--- src/rtl/cpu_rp2a03_apu_frame_sequencer_pkg.sv ---
// RP2A03 APU frame sequencer shared constants:
// NTSC step compare points, mode encoding and $4017 write delays.
package cpu_rp2a03_apu_pkg;

  localparam int unsigned FS_CNT_W = 16;
  localparam int unsigned FS_STEP1 = 7456;
  localparam int unsigned FS_STEP2 = 14912;
  localparam int unsigned FS_STEP3 = 22370;
  localparam int unsigned FS_STEP4 = 29828;
  localparam int unsigned FS_STEP5 = 37280;

  typedef enum logic {
    FS_MODE_4STEP = 1'b0,
    FS_MODE_5STEP = 1'b1
  } fs_mode_e;

  localparam logic [2:0] FS_DLY_EVEN = 3'd3;
  localparam logic [2:0] FS_DLY_ODD  = 3'd4;

endpackage

--- src/rtl/cpu_rp2a03_apu_frame_sequencer_write_delay.sv ---
// $4017 write delay: CPU-cycle phase, delay counter and pending flag.
// reset_seq_o pulses on the CPU cycle where the delay runs out.
module cpu_rp2a03_apu_frame_write_delay
  import cpu_rp2a03_apu_pkg::*;
(
  input  logic clk_i,
  input  logic rst_i,
  input  logic cpu_cycle_en_i,
  input  logic frame_counter_reg_wr_i,
  output logic reset_seq_o
);

  logic       phase;
  logic       pend;
  logic [2:0] dly;

  // a write in the expiring cycle restarts the delay instead
  assign reset_seq_o = cpu_cycle_en_i
                     & pend
                     & ~frame_counter_reg_wr_i
                     & (dly == 3'd1);

  always_ff @(posedge clk_i) begin
    if (rst_i) begin
      phase <= 1'b0;
      pend  <= 1'b0;
      dly   <= '0;
    end else begin
      if (cpu_cycle_en_i) begin
        phase <= ~phase;
      end
      if (frame_counter_reg_wr_i) begin
        pend <= 1'b1;
        dly  <= phase ? FS_DLY_ODD : FS_DLY_EVEN;
      end else if (cpu_cycle_en_i && pend) begin
        dly  <= dly - 3'd1;
        pend <= (dly != 3'd1);
      end
    end
  end

endmodule

--- src/rtl/cpu_rp2a03_apu_frame_sequencer.sv ---
// RP2A03 APU frame sequencer ($4017): quarter/half-frame strobes, frame IRQ.
// Frame IRQ logic is built only when APU_FRAME_IRQ_EN is defined.
module cpu_rp2a03_apu_frame_sequencer
  import cpu_rp2a03_apu_pkg::*;
#(
  parameter int unsigned CNT_W_P = FS_CNT_W,
  parameter int unsigned STEP1_P = FS_STEP1,
  parameter int unsigned STEP2_P = FS_STEP2,
  parameter int unsigned STEP3_P = FS_STEP3,
  parameter int unsigned STEP4_P = FS_STEP4,
  parameter int unsigned STEP5_P = FS_STEP5
) (
  input  logic       clk_i,
  input  logic       rst_i,
  input  logic       cpu_cycle_en_i,
  input  logic       frame_counter_reg_wr_i,
  input  logic [7:0] data_i,
  input  logic       status_reg_rd_i,
  output logic       mode_o,
  output logic       quarter_frame_o,
  output logic       half_frame_o,
  output logic       frame_irq_o
);

  localparam logic [CNT_W_P-1:0] S1 = CNT_W_P'(STEP1_P);
  localparam logic [CNT_W_P-1:0] S2 = CNT_W_P'(STEP2_P);
  localparam logic [CNT_W_P-1:0] S3 = CNT_W_P'(STEP3_P);
  localparam logic [CNT_W_P-1:0] S4 = CNT_W_P'(STEP4_P);
  localparam logic [CNT_W_P-1:0] S5 = CNT_W_P'(STEP5_P);
  localparam logic [CNT_W_P-1:0] W4 = CNT_W_P'(STEP4_P + 1);
  localparam logic [CNT_W_P-1:0] W5 = CNT_W_P'(STEP5_P + 1);
  localparam logic [CNT_W_P-1:0] ONE = CNT_W_P'(1);

  fs_mode_e           mode;
  logic [CNT_W_P-1:0] cnt;
  logic [CNT_W_P-1:0] last;
  logic [CNT_W_P-1:0] wrap;
  logic               reset_seq;
  logic               q_hit;
  logic               h_hit;

  cpu_rp2a03_apu_frame_write_delay u_write_delay (
    .clk_i                  (clk_i),
    .rst_i                  (rst_i),
    .cpu_cycle_en_i         (cpu_cycle_en_i),
    .frame_counter_reg_wr_i (frame_counter_reg_wr_i),
    .reset_seq_o            (reset_seq)
  );

  assign last  = (mode == FS_MODE_5STEP) ? S5 : S4;
  assign wrap  = (mode == FS_MODE_5STEP) ? W5 : W4;
  assign q_hit = (cnt == S1) | (cnt == S2)
               | (cnt == S3) | (cnt == last);
  assign h_hit = (cnt == S2) | (cnt == last);
  assign mode_o = mode;

  always_ff @(posedge clk_i) begin
    if (rst_i) begin
      cnt             <= '0;
      mode            <= FS_MODE_4STEP;
      quarter_frame_o <= 1'b0;
      half_frame_o    <= 1'b0;
    end else begin
      quarter_frame_o <= 1'b0;
      half_frame_o    <= 1'b0;
      if (frame_counter_reg_wr_i) begin
        mode <= fs_mode_e'(data_i[7]);
      end
      if (cpu_cycle_en_i) begin
        // delayed restart masks this cycle's compares
        if (reset_seq) begin
          cnt             <= '0;
          quarter_frame_o <= (mode == FS_MODE_5STEP);
          half_frame_o    <= (mode == FS_MODE_5STEP);
        end else begin
          cnt             <= (cnt == wrap) ? '0 : cnt + ONE;
          quarter_frame_o <= q_hit;
          half_frame_o    <= h_hit;
        end
      end
    end
  end

`ifdef APU_FRAME_IRQ_EN
  localparam logic [CNT_W_P-1:0] IRQ_LO = CNT_W_P'(STEP4_P - 1);
  localparam logic [CNT_W_P-1:0] IRQ_HI = CNT_W_P'(STEP4_P + 1);

  logic inhibit;
  logic irq;
  logic irq_set;
  logic irq_clr;
  logic unused_data;

  assign irq_set = cpu_cycle_en_i
                 & ~reset_seq
                 & (mode == FS_MODE_4STEP)
                 & ~inhibit
                 & (cnt >= IRQ_LO)
                 & (cnt <= IRQ_HI);
  assign irq_clr = status_reg_rd_i
                 | (frame_counter_reg_wr_i & data_i[6]);
  assign unused_data = ^data_i[5:0];
  assign frame_irq_o = irq;

  always_ff @(posedge clk_i) begin
    if (rst_i) begin
      inhibit <= 1'b0;
      irq     <= 1'b0;
    end else begin
      if (frame_counter_reg_wr_i) begin
        inhibit <= data_i[6];
      end
      if (irq_set) begin
        irq <= 1'b1;
      end else if (irq_clr) begin
        irq <= 1'b0;
      end
    end
  end
`else
  logic unused_irq;

  assign unused_irq  = ^{data_i[6:0], status_reg_rd_i};
  assign frame_irq_o = 1'b0;
`endif

endmodule

--- config.mk ---
export PLATFORM = asap7
export DESIGN_NAME = cpu_rp2a03_apu_frame_sequencer
export DESIGN_NICKNAME = d
export VERILOG_FILES = /design/src/rtl/cpu_rp2a03_apu_frame_sequencer_pkg.sv /design/src/rtl/cpu_rp2a03_apu_frame_sequencer_write_delay.sv /design/src/rtl/cpu_rp2a03_apu_frame_sequencer.sv
export SDC_FILE = /design/constraint.sdc
export NUM_CORES = 1
export LEC_CHECK = 0
export ABC_AREA = 1
export BUFFER_PORTS_ARGS = -buffer_cell BUFx3_ASAP7_75t_R
export CAP_MARGIN = 0
export CORE_MARGIN = 1
export CORE_UTILIZATION = 55
export CORNER = TC
export CTS_BUF_LIST = BUFx4_ASAP7_75t_R BUFx8_ASAP7_75t_R
export DETAILED_ROUTE_END_ITERATION = 8
export PLACE_DENSITY = 0.76
export SLEW_MARGIN = 15
export SYNTH_ARGS = -nofsm -noshare
export SYNTH_HDL_FRONTEND = slang
export SYNTH_HIERARCHICAL = 1
export SYNTH_MINIMUM_KEEP_SIZE = 0
export SYNTH_SLANG_ARGS = --single-unit
export TNS_END_PERCENT = 50
--- constraint.sdc ---
# times in ps, capacitances in fF
create_clock -name clk_i -period 289 [get_ports clk_i]
set_clock_uncertainty 10 [all_clocks]
set_input_delay 57.8 -clock clk_i [delete_from_list [all_inputs] [get_ports clk_i]]
set_output_delay 57.8 -clock clk_i [all_outputs]
set_load 1 [all_outputs]
* After elaboration in Yosys (flattened, before gate mapping) *
Cells that the tools add are included.
Widths: inputs -> output; s select.

word-level totals
  output and inout bits = 4
  bits in registers = 24
  input bits = 13

cells by class
  bitwise gates (word level) = 10
  add/subtract/negate cells = 2
  equal/unequal tests = 7
  mux-type cells = 11
  reductions and logical operators = 3

operators with widths
  cell                   number
  $mux 16                4
  $eq 16x16->1           2
  $add 16x1->16 const B  1
  $eq 16x13->1 const B   1
  $eq 16x14->1 const B   1
  $eq 16x15->1 const B   1
  $mux 3                 3
  $mux 1                 4
  $or 1x1->1             4
  $and 1x1->1            3
  $eq 3x1->1 const B     1
  $ne 3x1->1 const B     1
  $not 1->1              3
  $sub 3x1->3 const B    1
  $reduce_bool 2->1      1
  $reduce_or 2->1        1
  $logic_and 1x1->1      1

* Longest topological paths before layout *
Gate-level depths: netlist (run 1).

  depth after elaboration = 5
  gate-level depth with buffers = 8
  depth with buffers taken out = 8

* Modules after synthesis *
The synthesis (run 1) kept the hierarchy.

modules (own cells, without submodules)
  module                            times used  seq. area each (um2)  area each (um2)  cells each
  cpu_rp2a03_apu_frame_sequencer    1           5.540                 19.508           159
  cpu_rp2a03_apu_frame_write_delay  1           1.458                 4.680            37

* Worst setup path after synthesis (run 1) *
No wires, ideal clock.

  path type = reg-to-reg
  start point = reg u_write_delay.dly[0]
  end point = reg cnt[12]
  stages on the path, launching flop included = 8
  period minus slack after synthesis = 265.5 ps
  setup slack = 23.5 ps
  library setup time = 20.7 ps
  data arrival time = 234.9 ps
  buffers on the path = 1
  path through = DFFHQNx1 -> NOR2x2 -> AND4x2 -> INVx1 -> OA21x2 -> OAI21x1 -> BUFx12f -> AOI21x1

between the ends
  longest elaborated chain between the ends = 3

RTL lines
  item                    line                                              RTL
  start, declared         cpu_rp2a03_apu_frame_sequencer_write_delay.sv:15  logic [2:0] dly;
  start signal, assigned  cpu_rp2a03_apu_frame_sequencer_write_delay.sv:34  dly <= phase ? FS_DLY_ODD : FS_DLY_EVEN;
  start signal, assigned  cpu_rp2a03_apu_frame_sequencer_write_delay.sv:36  dly <= dly - 3'd1;
  $eq 3x1->1              cpu_rp2a03_apu_frame_sequencer_write_delay.sv:21  & (dly == 3'd1);
  $and 1x1->1             cpu_rp2a03_apu_frame_sequencer_write_delay.sv:21
  net reset_seq           cpu_rp2a03_apu_frame_sequencer.sv:38              logic reset_seq;
  $mux 16                 cpu_rp2a03_apu_frame_sequencer.sv:71              if (reset_seq) begin
  end signal, assigned    cpu_rp2a03_apu_frame_sequencer.sv:76              cnt <= (cnt == wrap) ? '0 : cnt + ONE;
  end, declared           cpu_rp2a03_apu_frame_sequencer.sv:35              logic [CNT_W_P-1:0] cnt;

The timed path passes the listed nets, and every way through them passes these cells.
A chain may end at the register's enable or synchronous reset.

* Worst setup path in the final report (run 1) *
  start point = reg u_write_delay.pend
  end point = reg cnt[14]

between the ends
  longest elaborated chain between the ends = 4

RTL lines
  item                    line                                              RTL
  start, declared         cpu_rp2a03_apu_frame_sequencer_write_delay.sv:14  logic pend;
  start signal, assigned  cpu_rp2a03_apu_frame_sequencer_write_delay.sv:37  pend <= (dly != 3'd1);
  $and 1x1->1             cpu_rp2a03_apu_frame_sequencer_write_delay.sv:19  & pend
  $and 1x1->1             cpu_rp2a03_apu_frame_sequencer_write_delay.sv:20  & ~frame_counter_reg_wr_i
  $and 1x1->1             cpu_rp2a03_apu_frame_sequencer_write_delay.sv:21
  net reset_seq           cpu_rp2a03_apu_frame_sequencer.sv:38
  $mux 16                 cpu_rp2a03_apu_frame_sequencer.sv:71

The timed path passes the listed nets, and every way through them passes these cells.

==> metrics.cfg, run 1 <==
[clocking]
clock_path_buffers=2
clockRootBuffer=BUFx4
hold_buffers=0
clk_latency_ps=54
post_cts_resized=0
cts_setup_buffers=0
cts_inserted_buffers=3
cts-htree-levels=1
numClockSinks=24
tritoncts=built
path_clk_slew_ps=26

[setup_path]
critical-path-slowest-cell=DFFHQNx1
r2r_setup_slack_ps=25
crit_path_max_incr_delay_ps=74
worstPathRequired_ps=330
worstPathMaxFanout=8
critPathKind=reg -> reg
path_buf_inv=2
cp.arrival_ps=305
crit_family=simple AND/OR/NAND/NOR gates
startpoint_type=flop
cp_cell_sequence=NOR2x2 > AND4x2 > INVx1 > OA21x2 > OAI21x1 > BUFx6f > NOR3x2
endpoint_kind=flop

[timing]
slew_viol_final=0
finalCriticalPeriod_ps=264
timing.final.ws_setup_ps=25.4
worstMarginPinSlew_ps=67.9
relSlewSlack_pct=78.8
rsz0062_at_grt=false
setup_viol=0
setup_tns_ps=0
layout_worst_path_cycle_share_pct=91.2
hold_viol_final=0
fmax_mhz=3790

[pwr]
leakage_nw=23.4
p_per_area_nw_per_um2=7270
ir_drop_v=0.00182
total_power_w=0.000197

[floorplanning]
row_count=24
start_util_pct=56.7
die_w_microns=8.63
dieArea_sq_um=74.5
io_pins=17
coreArea_sq_um=42.7
fp.dieH_microns=8.63

[placement]
dpl.hpwl_microns=320
post-place-ws_ps=12.5
gp_routability_congestion=0.492
numPortBuffers=7

[routing]
ant_nets=0
wirelength_microns=382
vias=1558
vias_per_cell=5.97
first_pass_iters=2
wl_per_cell_microns=1.46
drc=0
drt_iter0_markers=22

[cells_and_area]
final_nets=227
layout_commonest_cell=INVx1
antenna_cells=0
drive_gt1_share_pct=33.3
layout_common_cells=INVx1, DFFHQNx1, NOR2x1, BUFx3
fillers=223
area.growth.synth_to_final_pct=12.1

[flow_run]
max-cap-violations=0

[synth]
synth_fp_nets=209
netlist_area_sq_um=24.2
syn_area_per_cell_sq_um=0.123
synth_area_leader_cell=DFFHQNx1
synth_area_leaders=DFFHQNx1, NOR2x2, NOR2x1, OAI21x1, AOI21x1
seq_area_frac_synth_pct=28.9
synth_top_area_share_pct=28.9
synth-warning-count=33
yosysUniqueCellTypes=34
yosys_register_bits=24
synthCells=196

[grt]
grt_pass1_wl_microns=660
grt_pass1_vias=1536
gr-total-overflow=0
track_usage_pct=6.89
grt_max_degree=14

[outcome]
status=finished, final reports clean

[hold_path]
holdCritPathClass=in -> reg

## kinds of logic (layout without fill, tap and decap cells)
kind of cell / Yosys count / count (layout) / share of synthesized area, %
AOI/OAI and AO/OA: 38 / 38 / 17.4
xor gates and xnor gates: 6 / 6 / 3.98
buffers and inverters: 38 / 55 / 8.98
DFF: 24 / 24 / 28.9
other: 1 / 1 / 0.181
and+or+nand+nor: 89 / 89 / 40.6
## registers in the layout, indices dropped and copies added, names as in the netlist
register	cells
u_write_delay/dly	3
u_write_delay/phase	1
quarter_frame_o	1
cnt	16
u_write_delay/pend	1
mode_o	1
half_frame_o	1
## power by group
part / internal (W) / switching, W / total [W]
registers: 0.000101 / 0.00000394 / 0.000105
logic: 0.0000138 / 0.0000166 / 0.0000305
clock network: 0.0000305 / 0.0000314 / 0.0000619
## routing by layer
layer | part of all wire, % | routed length (microns) | up-vias | global-route usage (%)
M1 | - | - | 658 | -
M2 | 38 | 147 | 846 | 14.0
M3 | 55 | 210 | 42 | 15.3
M4 | 3.7 | 14 | 12 | 1.25
M5 | 2.9 | 11 | 0 | 2.51
M6 | 0 | 0 | 0 | 0
M7 | 0 | 0 | - | 0
## cells in the mapped netlist (all sizes together)
cell / number
INV: 34
NOR2: 32
DFFHQN: 24
AND2: 13
AND3: 13
OAI21: 12
AOI21: 11
NAND2: 11
AO21: 8
AND4: 7
NAND3: 7
OA21: 5
XOR2: 5
BUF: 4
OR3: 3
NOR3: 2
AOI211: 1
OA211: 1
OR2: 1
TIELO: 1
XNOR2: 1
## metrics by stage
step | util, % | instances | instance area [sq um] | hold slack (ps)
5_1_grt | 63.5 | 261 | 27.1 | 5.78
3_3_place_gp | 62.4 | 257 | 26.6 | 51.2
2_1_floorplan | - | 196 | 24.2 | 42.5
4_1_cts | 63.5 | 261 | 27.1 | 7.00
3_5_place_dp | 62.4 | 257 | 26.6 | 52.6
6_report | 63.5 | 261 | 27.1 | 7.46
## final cells by class
| cell class | instances | area (sq um) | share of cell area [%] |
|---|---|---|---|
| tie | 1 | 0.0437 | 0.161 |
| sequential | 24 | 7.00 | 25.8 |
| multi-input combinational | 133 | 15.0 | 55.2 |
| timing repair buffer | 17 | 1.55 | 5.70 |
| tap | 48 | 1.40 | 5.16 |
| inverter | 34 | 1.66 | 6.13 |
| clock buffer | 4 | 0.481 | 1.78 |
## worst reg2reg max path: stages, from the launching register on
cell and delay (ps):
DFFHQNx1 74, NOR2x2 21, AND4x2 42, INVx1 18, OA21x2 31, OAI21x1 15
BUFx6f 31, NOR3x2 19
## path summary, 6_finish.rpt
| path | endpoint | cells after the start | startpoint |
|---|---|---|---|
| max reg2reg | cnt[14] | 7 | u_write_delay/pend |
| min | u_write_delay/dly[1] | 2 | rst_i |
| max | cnt[14] | 7 | u_write_delay/pend |
| min reg2reg | u_write_delay/phase | 1 | u_write_delay/phase |
Power figures use the tool's default switching activity.
==> run 2: changes to the inputs <==
--- a/config.mk
+++ b/config.mk
@@ -6,14 +6,16 @@
 export NUM_CORES = 1
 export LEC_CHECK = 0
 export ABC_AREA = 1
-export BUFFER_PORTS_ARGS = -buffer_cell BUFx3_ASAP7_75t_R
+export BUFFER_PORTS_ARGS = -buffer_cell BUFx2_ASAP7_75t_R
 export CAP_MARGIN = 0
+export CELL_PAD_IN_SITES_DETAIL_PLACEMENT = 2
+export CELL_PAD_IN_SITES_GLOBAL_PLACEMENT = 2
 export CORE_MARGIN = 1
-export CORE_UTILIZATION = 55
+export CORE_UTILIZATION = 40
 export CORNER = TC
 export CTS_BUF_LIST = BUFx4_ASAP7_75t_R BUFx8_ASAP7_75t_R
 export DETAILED_ROUTE_END_ITERATION = 8
-export PLACE_DENSITY = 0.76
+export PLACE_DENSITY_LB_ADDON = 0.1
 export SLEW_MARGIN = 15
 export SYNTH_ARGS = -nofsm -noshare
 export SYNTH_HDL_FRONTEND = slang
==> run 2 against run 1 <==
  * Non-clock buffer count is 1 lower
  * Die area is 28% higher
  * Sequential cell count stayed put
  * Cell count is 2.7% higher
  * Highest routed layer unchanged
==> metrics.cfg, run 2 (synthesis results as in run 1) <==
[cells_and_area]
layout_commonest_cell=INVx1
stdcell_area_sq_um=27.1  ; +0.16%
area.growth.synth_to_final_pct=12.2
fillers=391  ; +75%
final_nets=226  ; -0.44%
largest_registers=cnt (16), u_write_delay/dly (3)
top_register=cnt
largest_reg_flops=16  ; unchanged
seqCellArea_sq_um=7.00  ; unchanged
drive_gt1_share_pct=33.0  ; -0.31 points
layout_common_cells=INVx1, DFFHQNx1, NOR2x1, NOR2x2, AND3x1
multi_input_area_sq_um=15.0  ; unchanged
final_cells=268  ; +2.7%
antenna_cells=0  ; unchanged

[clocking]
clk_latency_ps=54  ; about the same
cts_inserted_buffers=3  ; unchanged
clock_path_buffers=2  ; unchanged
cts-htree-levels=1  ; unchanged
numClockSinks=24  ; unchanged
tritoncts=built
hold_buffers=0  ; unchanged
cts_setup_buffers=0  ; unchanged
clockRootBuffer=BUFx4
path_clk_slew_ps=27  ; about the same
post_cts_resized=0  ; unchanged

[placement]
placed_area_sq_um=26.7  ; +0.16%
post-place-cells=264  ; +2.7%
dpl.hpwl_microns=388  ; +21%
gp_routability_congestion=0.543  ; +10%
numPortBuffers=7  ; unchanged

[setup_path]
cpMostUsedCell=NOR2x2
r2r-end=cnt[8]
reg2reg_depth=7  ; unchanged
crit_path_max_incr_delay_ps=73  ; about the same
crit_start=u_write_delay/pend
worstPathRequired_ps=331  ; about the same
endpoint_kind=flop
cp.arrival_ps=302  ; -3 ps
critPathKind=reg -> reg
critical-path-slowest-cell=DFFHQNx1
startpoint_type=flop
cp_cell_sequence=NOR2x2 > AND4x2 > INVx1 > OA21x2 > OAI21x1 > BUFx3 > NOR2x2
r2r_setup_slack_ps=29  ; +4 ps
worstPathMaxFanout=5  ; -3
timing.rr.start=u_write_delay/pend

[grt]
gr-total-overflow=0  ; unchanged
track_usage_pct=6.41  ; -0.48 points
grt_pass1_wl_microns=795  ; +20%
grt_pass1_vias=1593  ; +3.7%
grt_max_degree=14  ; unchanged

[outcome]
status=finished, final reports clean

[pwr]
p_per_area_nw_per_um2=7220  ; -0.73%
ir_drop_v=0.00221  ; +22%
leakage_nw=22.9  ; -2.2%

[floorplanning]
row_count=28  ; +17%
start_util_pct=41.4  ; -15 points
fp.dieH_microns=9.78  ; +13%
io_pins=17  ; unchanged
coreArea_sq_um=58.4  ; +37%
die_w_microns=9.78  ; +13%
dieArea_sq_um=95.6  ; +28%

[timing]
hold_viol_final=0  ; unchanged
finalCriticalPeriod_ps=260  ; -3.94 ps
layout_worst_path_cycle_share_pct=89.9  ; -1.4 points
fmax_mhz=3850  ; +1.5%
relSlewSlack_pct=77.2  ; -1.6 points
slew_viol_final=0  ; unchanged
rsz0062_at_grt=false
fin_hold_ws_ps=13.1  ; +5.60 ps
setup_viol=0  ; unchanged
setup_tns_ps=0  ; unchanged
worstMarginPinSlew_ps=73.0  ; +5.05 ps

[routing]
routed-wl-m4_microns=13  ; -7.1%
wl_m3_microns=232  ; +10%
wl_per_cell_microns=1.71  ; +17%
highest_layer=M5
drt-m2-wl_microns=206  ; +40%
drc=0  ; unchanged
vias_per_cell=5.82  ; -2.5%
vias=1560  ; +0.13%
ant_nets=0  ; unchanged
wirelength_microns=457  ; +20%
drt_iter0_markers=34  ; +55%
first_pass_iters=3  ; +1

[hold_path]
worstHoldPathCells=2  ; unchanged
holdCritPathClass=in -> reg
hp-start=data_i[7]
min_to=mode_o

[flow_run]
max-cap-violations=0  ; unchanged

[run 2: cell types whose count changed in the layout (fill, tap and decap cells not counted)]
cell,before,now
BUFx2,0,7
BUFx3,16,8
[run 2: critical path, delay by kind of cell (launching register included)]
kind / cells / cell delay [ps]
and+or+nand+nor: 3 / 76
DFF: 1 / 73
AOI/OAI and AO/OA: 2 / 48
buffers and inverters: 2 / 48
[run 2: area by class of cell]
cell class,count,share of cell area (%)
multi-input cells,133,55.2
flip-flops and latches,24,25.8
inverters,34,6.12
well taps,56,6.02
repair buffers,16,4.99
clock buffers,4,1.77
tie cells,1,0.161
[run 2: where the power goes]
part | total [W] | internal [W] | switching, W
logic | 0.0000301 | 0.0000134 | 0.0000167
registers | 0.000105 | 0.000101 | 0.00000402
clock network | 0.0000611 | 0.0000305 | 0.0000306
total | 0.000196 | 0.000145 | 0.0000513
[run 2: layer usage]
layer | track usage [%] | vias up
M7 | 0 | -
M6 | 0 | 0
M5 | 1.14 | 0
M4 | 1.42 | 7
M3 | 12.7 | 25
M2 | 15.7 | 872
M1 | - | 656
[run 2: per-stage QoR]
step	util [%]	power [W]	setup slack (ps)
5_1_grt	46.5	0.000202	21.5
3_3_place_gp	45.7	0.000139	15.4
6_report	46.5	0.000196	29.3
3_5_place_dp	45.7	0.000139	12.9
2_1_floorplan	-	0.000132	23.5
4_1_cts	46.5	0.000197	28.8
[run 2: how the worst max path moves through the flow]
stage / end / slack [ps]
2_1_floorplan: cnt[12] / 23
3_3_place_gp: cnt[1] / 15
3_5_place_dp: cnt[1] / 13
4_1_cts: cnt[8] / 29
5_1_grt: cnt[8] / 21
6_report: cnt[8] / 29
==> run 3: changes to the inputs <==
--- a/config.mk
+++ b/config.mk
@@ -8,14 +8,12 @@
 export ABC_AREA = 1
 export BUFFER_PORTS_ARGS = -buffer_cell BUFx2_ASAP7_75t_R
 export CAP_MARGIN = 0
-export CELL_PAD_IN_SITES_DETAIL_PLACEMENT = 2
-export CELL_PAD_IN_SITES_GLOBAL_PLACEMENT = 2
 export CORE_MARGIN = 1
-export CORE_UTILIZATION = 40
+export CORE_UTILIZATION = 55
 export CORNER = TC
 export CTS_BUF_LIST = BUFx4_ASAP7_75t_R BUFx8_ASAP7_75t_R
 export DETAILED_ROUTE_END_ITERATION = 8
-export PLACE_DENSITY_LB_ADDON = 0.1
+export PLACE_DENSITY = 0.76
 export SLEW_MARGIN = 15
 export SYNTH_ARGS = -nofsm -noshare
 export SYNTH_HDL_FRONTEND = slang
==> run 3 against run 2 <==
  * Total power fell by 0.53%
  * Critical path depth did not move
  * Clock power fell by 0.7%
  * Sequential share of layout area rose by 0.39 points
  * Count of clock-buffer cells in the layout did not move
==> metrics.cfg, run 3 (synthesis results as in run 1) <==
[setup_path]
worstPathRequired_ps=329  ; -3 ps
r2r-end=cnt[14]
startpoint_type=flop
worstPathMaxFanout=8  ; +3
cp.arrival_ps=307  ; +5 ps
timing.rr.start=u_write_delay/pend
endpoint_kind=flop
endpoint=cnt[14]
reg2reg_depth=7  ; unchanged
critPathKind=reg -> reg
r2r_setup_slack_ps=22  ; -7 ps
crit_start=u_write_delay/pend

[placement]
numPortBuffers=7  ; unchanged
post-place-cells=254  ; -3.8%
placed_area_sq_um=26.3  ; -1.5%
post-place-ws_ps=6.18  ; -6.75 ps
gp_routability_congestion=0.519  ; -4.5%
dpl.hpwl_microns=311  ; -20%

[timing]
finalCriticalPeriod_ps=267  ; +7.44 ps
layout_worst_path_cycle_share_pct=92.4  ; +2.6 points
rsz0062_at_grt=false
timing.final.ws_setup_ps=21.9  ; -7.44 ps
slew_viol_final=0  ; unchanged
setup_tns_ps=0  ; unchanged
fmax_mhz=3740  ; -2.8%
worstMarginPinSlew_ps=72.2  ; -0.750 ps
relSlewSlack_pct=77.4  ; +0.23 points
hold_viol_final=0  ; unchanged
setup_viol=0  ; unchanged

[routing]
first_pass_iters=3  ; unchanged
vias=1540  ; -1.3%
vias_per_cell=5.97  ; +2.5%
drc=0  ; unchanged
drt_iter0_markers=24  ; -29%
wirelength_microns=366  ; -20%
wl_per_cell_microns=1.42  ; -17%
ant_nets=0  ; unchanged

[pwr]
p_per_area_nw_per_um2=7290  ; +0.99%
leakage_nw=22.6  ; -1.4%
ir_drop_v=0.00177  ; -20%

[floorplanning]
row_count=24  ; -14%
fp.dieH_microns=8.63  ; -12%
start_util_pct=56.7  ; +15 points
die_w_microns=8.63  ; -12%
io_pins=17  ; unchanged
coreArea_sq_um=42.7  ; -27%
dieArea_sq_um=74.5  ; -22%

[grt]
m3_usage_pct=15.4  ; +2.8 points
m4_usage_pct=1.20  ; -0.23 points
grt_pass1_vias=1568  ; -1.6%
use_m2_pct=13.2  ; -2.6 points
gr-total-overflow=0  ; unchanged
grt_max_degree=14  ; unchanged
track_usage_pct=6.67  ; +0.26 points
grt-busiest-layer=M3
grt_pass1_wl_microns=656  ; -17%

[cells_and_area]
fillers=219  ; -44%
final_cells=258  ; -3.7%
area.growth.synth_to_final_pct=10.5
layout_common_cells=INVx1, DFFHQNx1, NOR2x1, NOR2x2, AND3x1
stdcell_area_sq_um=26.7  ; -1.5%
largest_reg_flops=16  ; unchanged
final_util_pct=62.6  ; +16 points
drive_gt1_share_pct=32.4  ; -0.64 points
antenna_cells=0  ; unchanged
final_nets=224  ; -0.88%
top_register=cnt
layout_commonest_cell=INVx1
largest_registers=cnt (16), u_write_delay/dly (3)

[clocking]
cts_setup_buffers=0  ; unchanged
clk_latency_ps=54  ; about the same
path_clk_slew_ps=26  ; about the same
cts_inserted_buffers=3  ; unchanged
clockRootBuffer=BUFx4
numClockSinks=24  ; unchanged
hold_buffers=0  ; unchanged
clock_path_buffers=2  ; unchanged
cts-htree-levels=1  ; unchanged
post_cts_resized=0  ; unchanged
tritoncts=built

[outcome]
status=finished, final reports clean

[hold_path]
holdCritPathClass=in -> reg

[flow_run]
max-cap-violations=0  ; unchanged

## run 3: cell types whose count changed in the layout (fill, tap and decap cells not counted)
cell,change
BUFx3,-2
## run 3: cell type report
class / instances / area (sq um) / area share [%]
Tie cell: 1 / 0.0437 / 0.164
Multi-Input combinational cell: 133 / 15.0 / 56.0
Inverter: 34 / 1.66 / 6.22
Tap cell: 48 / 1.40 / 5.23
Timing Repair Buffer: 14 / 1.18 / 4.42
Clock buffer: 4 / 0.481 / 1.80
Sequential cell: 24 / 7.00 / 26.2
## run 3: routing by layer
| layer | share of wire, % | routed length (microns) |
|---|---|---|
| M2 | 37 | 136 |
| M3 | 55 | 203 |
| M4 | 4.6 | 17 |
| M5 | 2.5 | 9 |
| M6 | 0 | 0 |
| M7 | 0 | 0 |
## run 3: report_power, final
group / leakage [nW] / internal [W] / switching [W]
clock network: 0.597 / 0.0000305 / 0.0000302
registers: 5.31 / 0.000101 / 0.00000396
logic: 16.6 / 0.0000131 / 0.0000164
total: 22.6 / 0.000144 / 0.0000506
## run 3: how the worst min path moves through the flow
stage | start | endpoint | slack (ps) | depth (start not counted)
after detailed placement | u_write_delay/phase | u_write_delay/phase | 53 | 1
after CTS | rst_i | u_write_delay/dly[1] | 13 | 2
final | rst_i | u_write_delay/dly[1] | 14 | 2
after floorplan | rst_i | u_write_delay/dly[1] | 43 | 1
after global placement | u_write_delay/phase | u_write_delay/phase | 51 | 1
after global routing | data_i[7] | mode_o | 12 | 2
## run 3: critical path: stages (launching register included)
cell and delay, ps:
DFFHQNx1 73, NOR2x2 20, AND4x2 42, INVx1 17
OA21x2 38, OAI21x1 15, BUFx6f 28, NOR3x2 16
## run 3: metrics by stage
stage               hold WS, ps  power, W
CTS                        13.2  0.000196
floorplan                  42.5  0.000132
detailed placement         53.1  0.000139
global route               11.6  0.000200
global placement           51.2  0.000138
finish                     13.7  0.000195
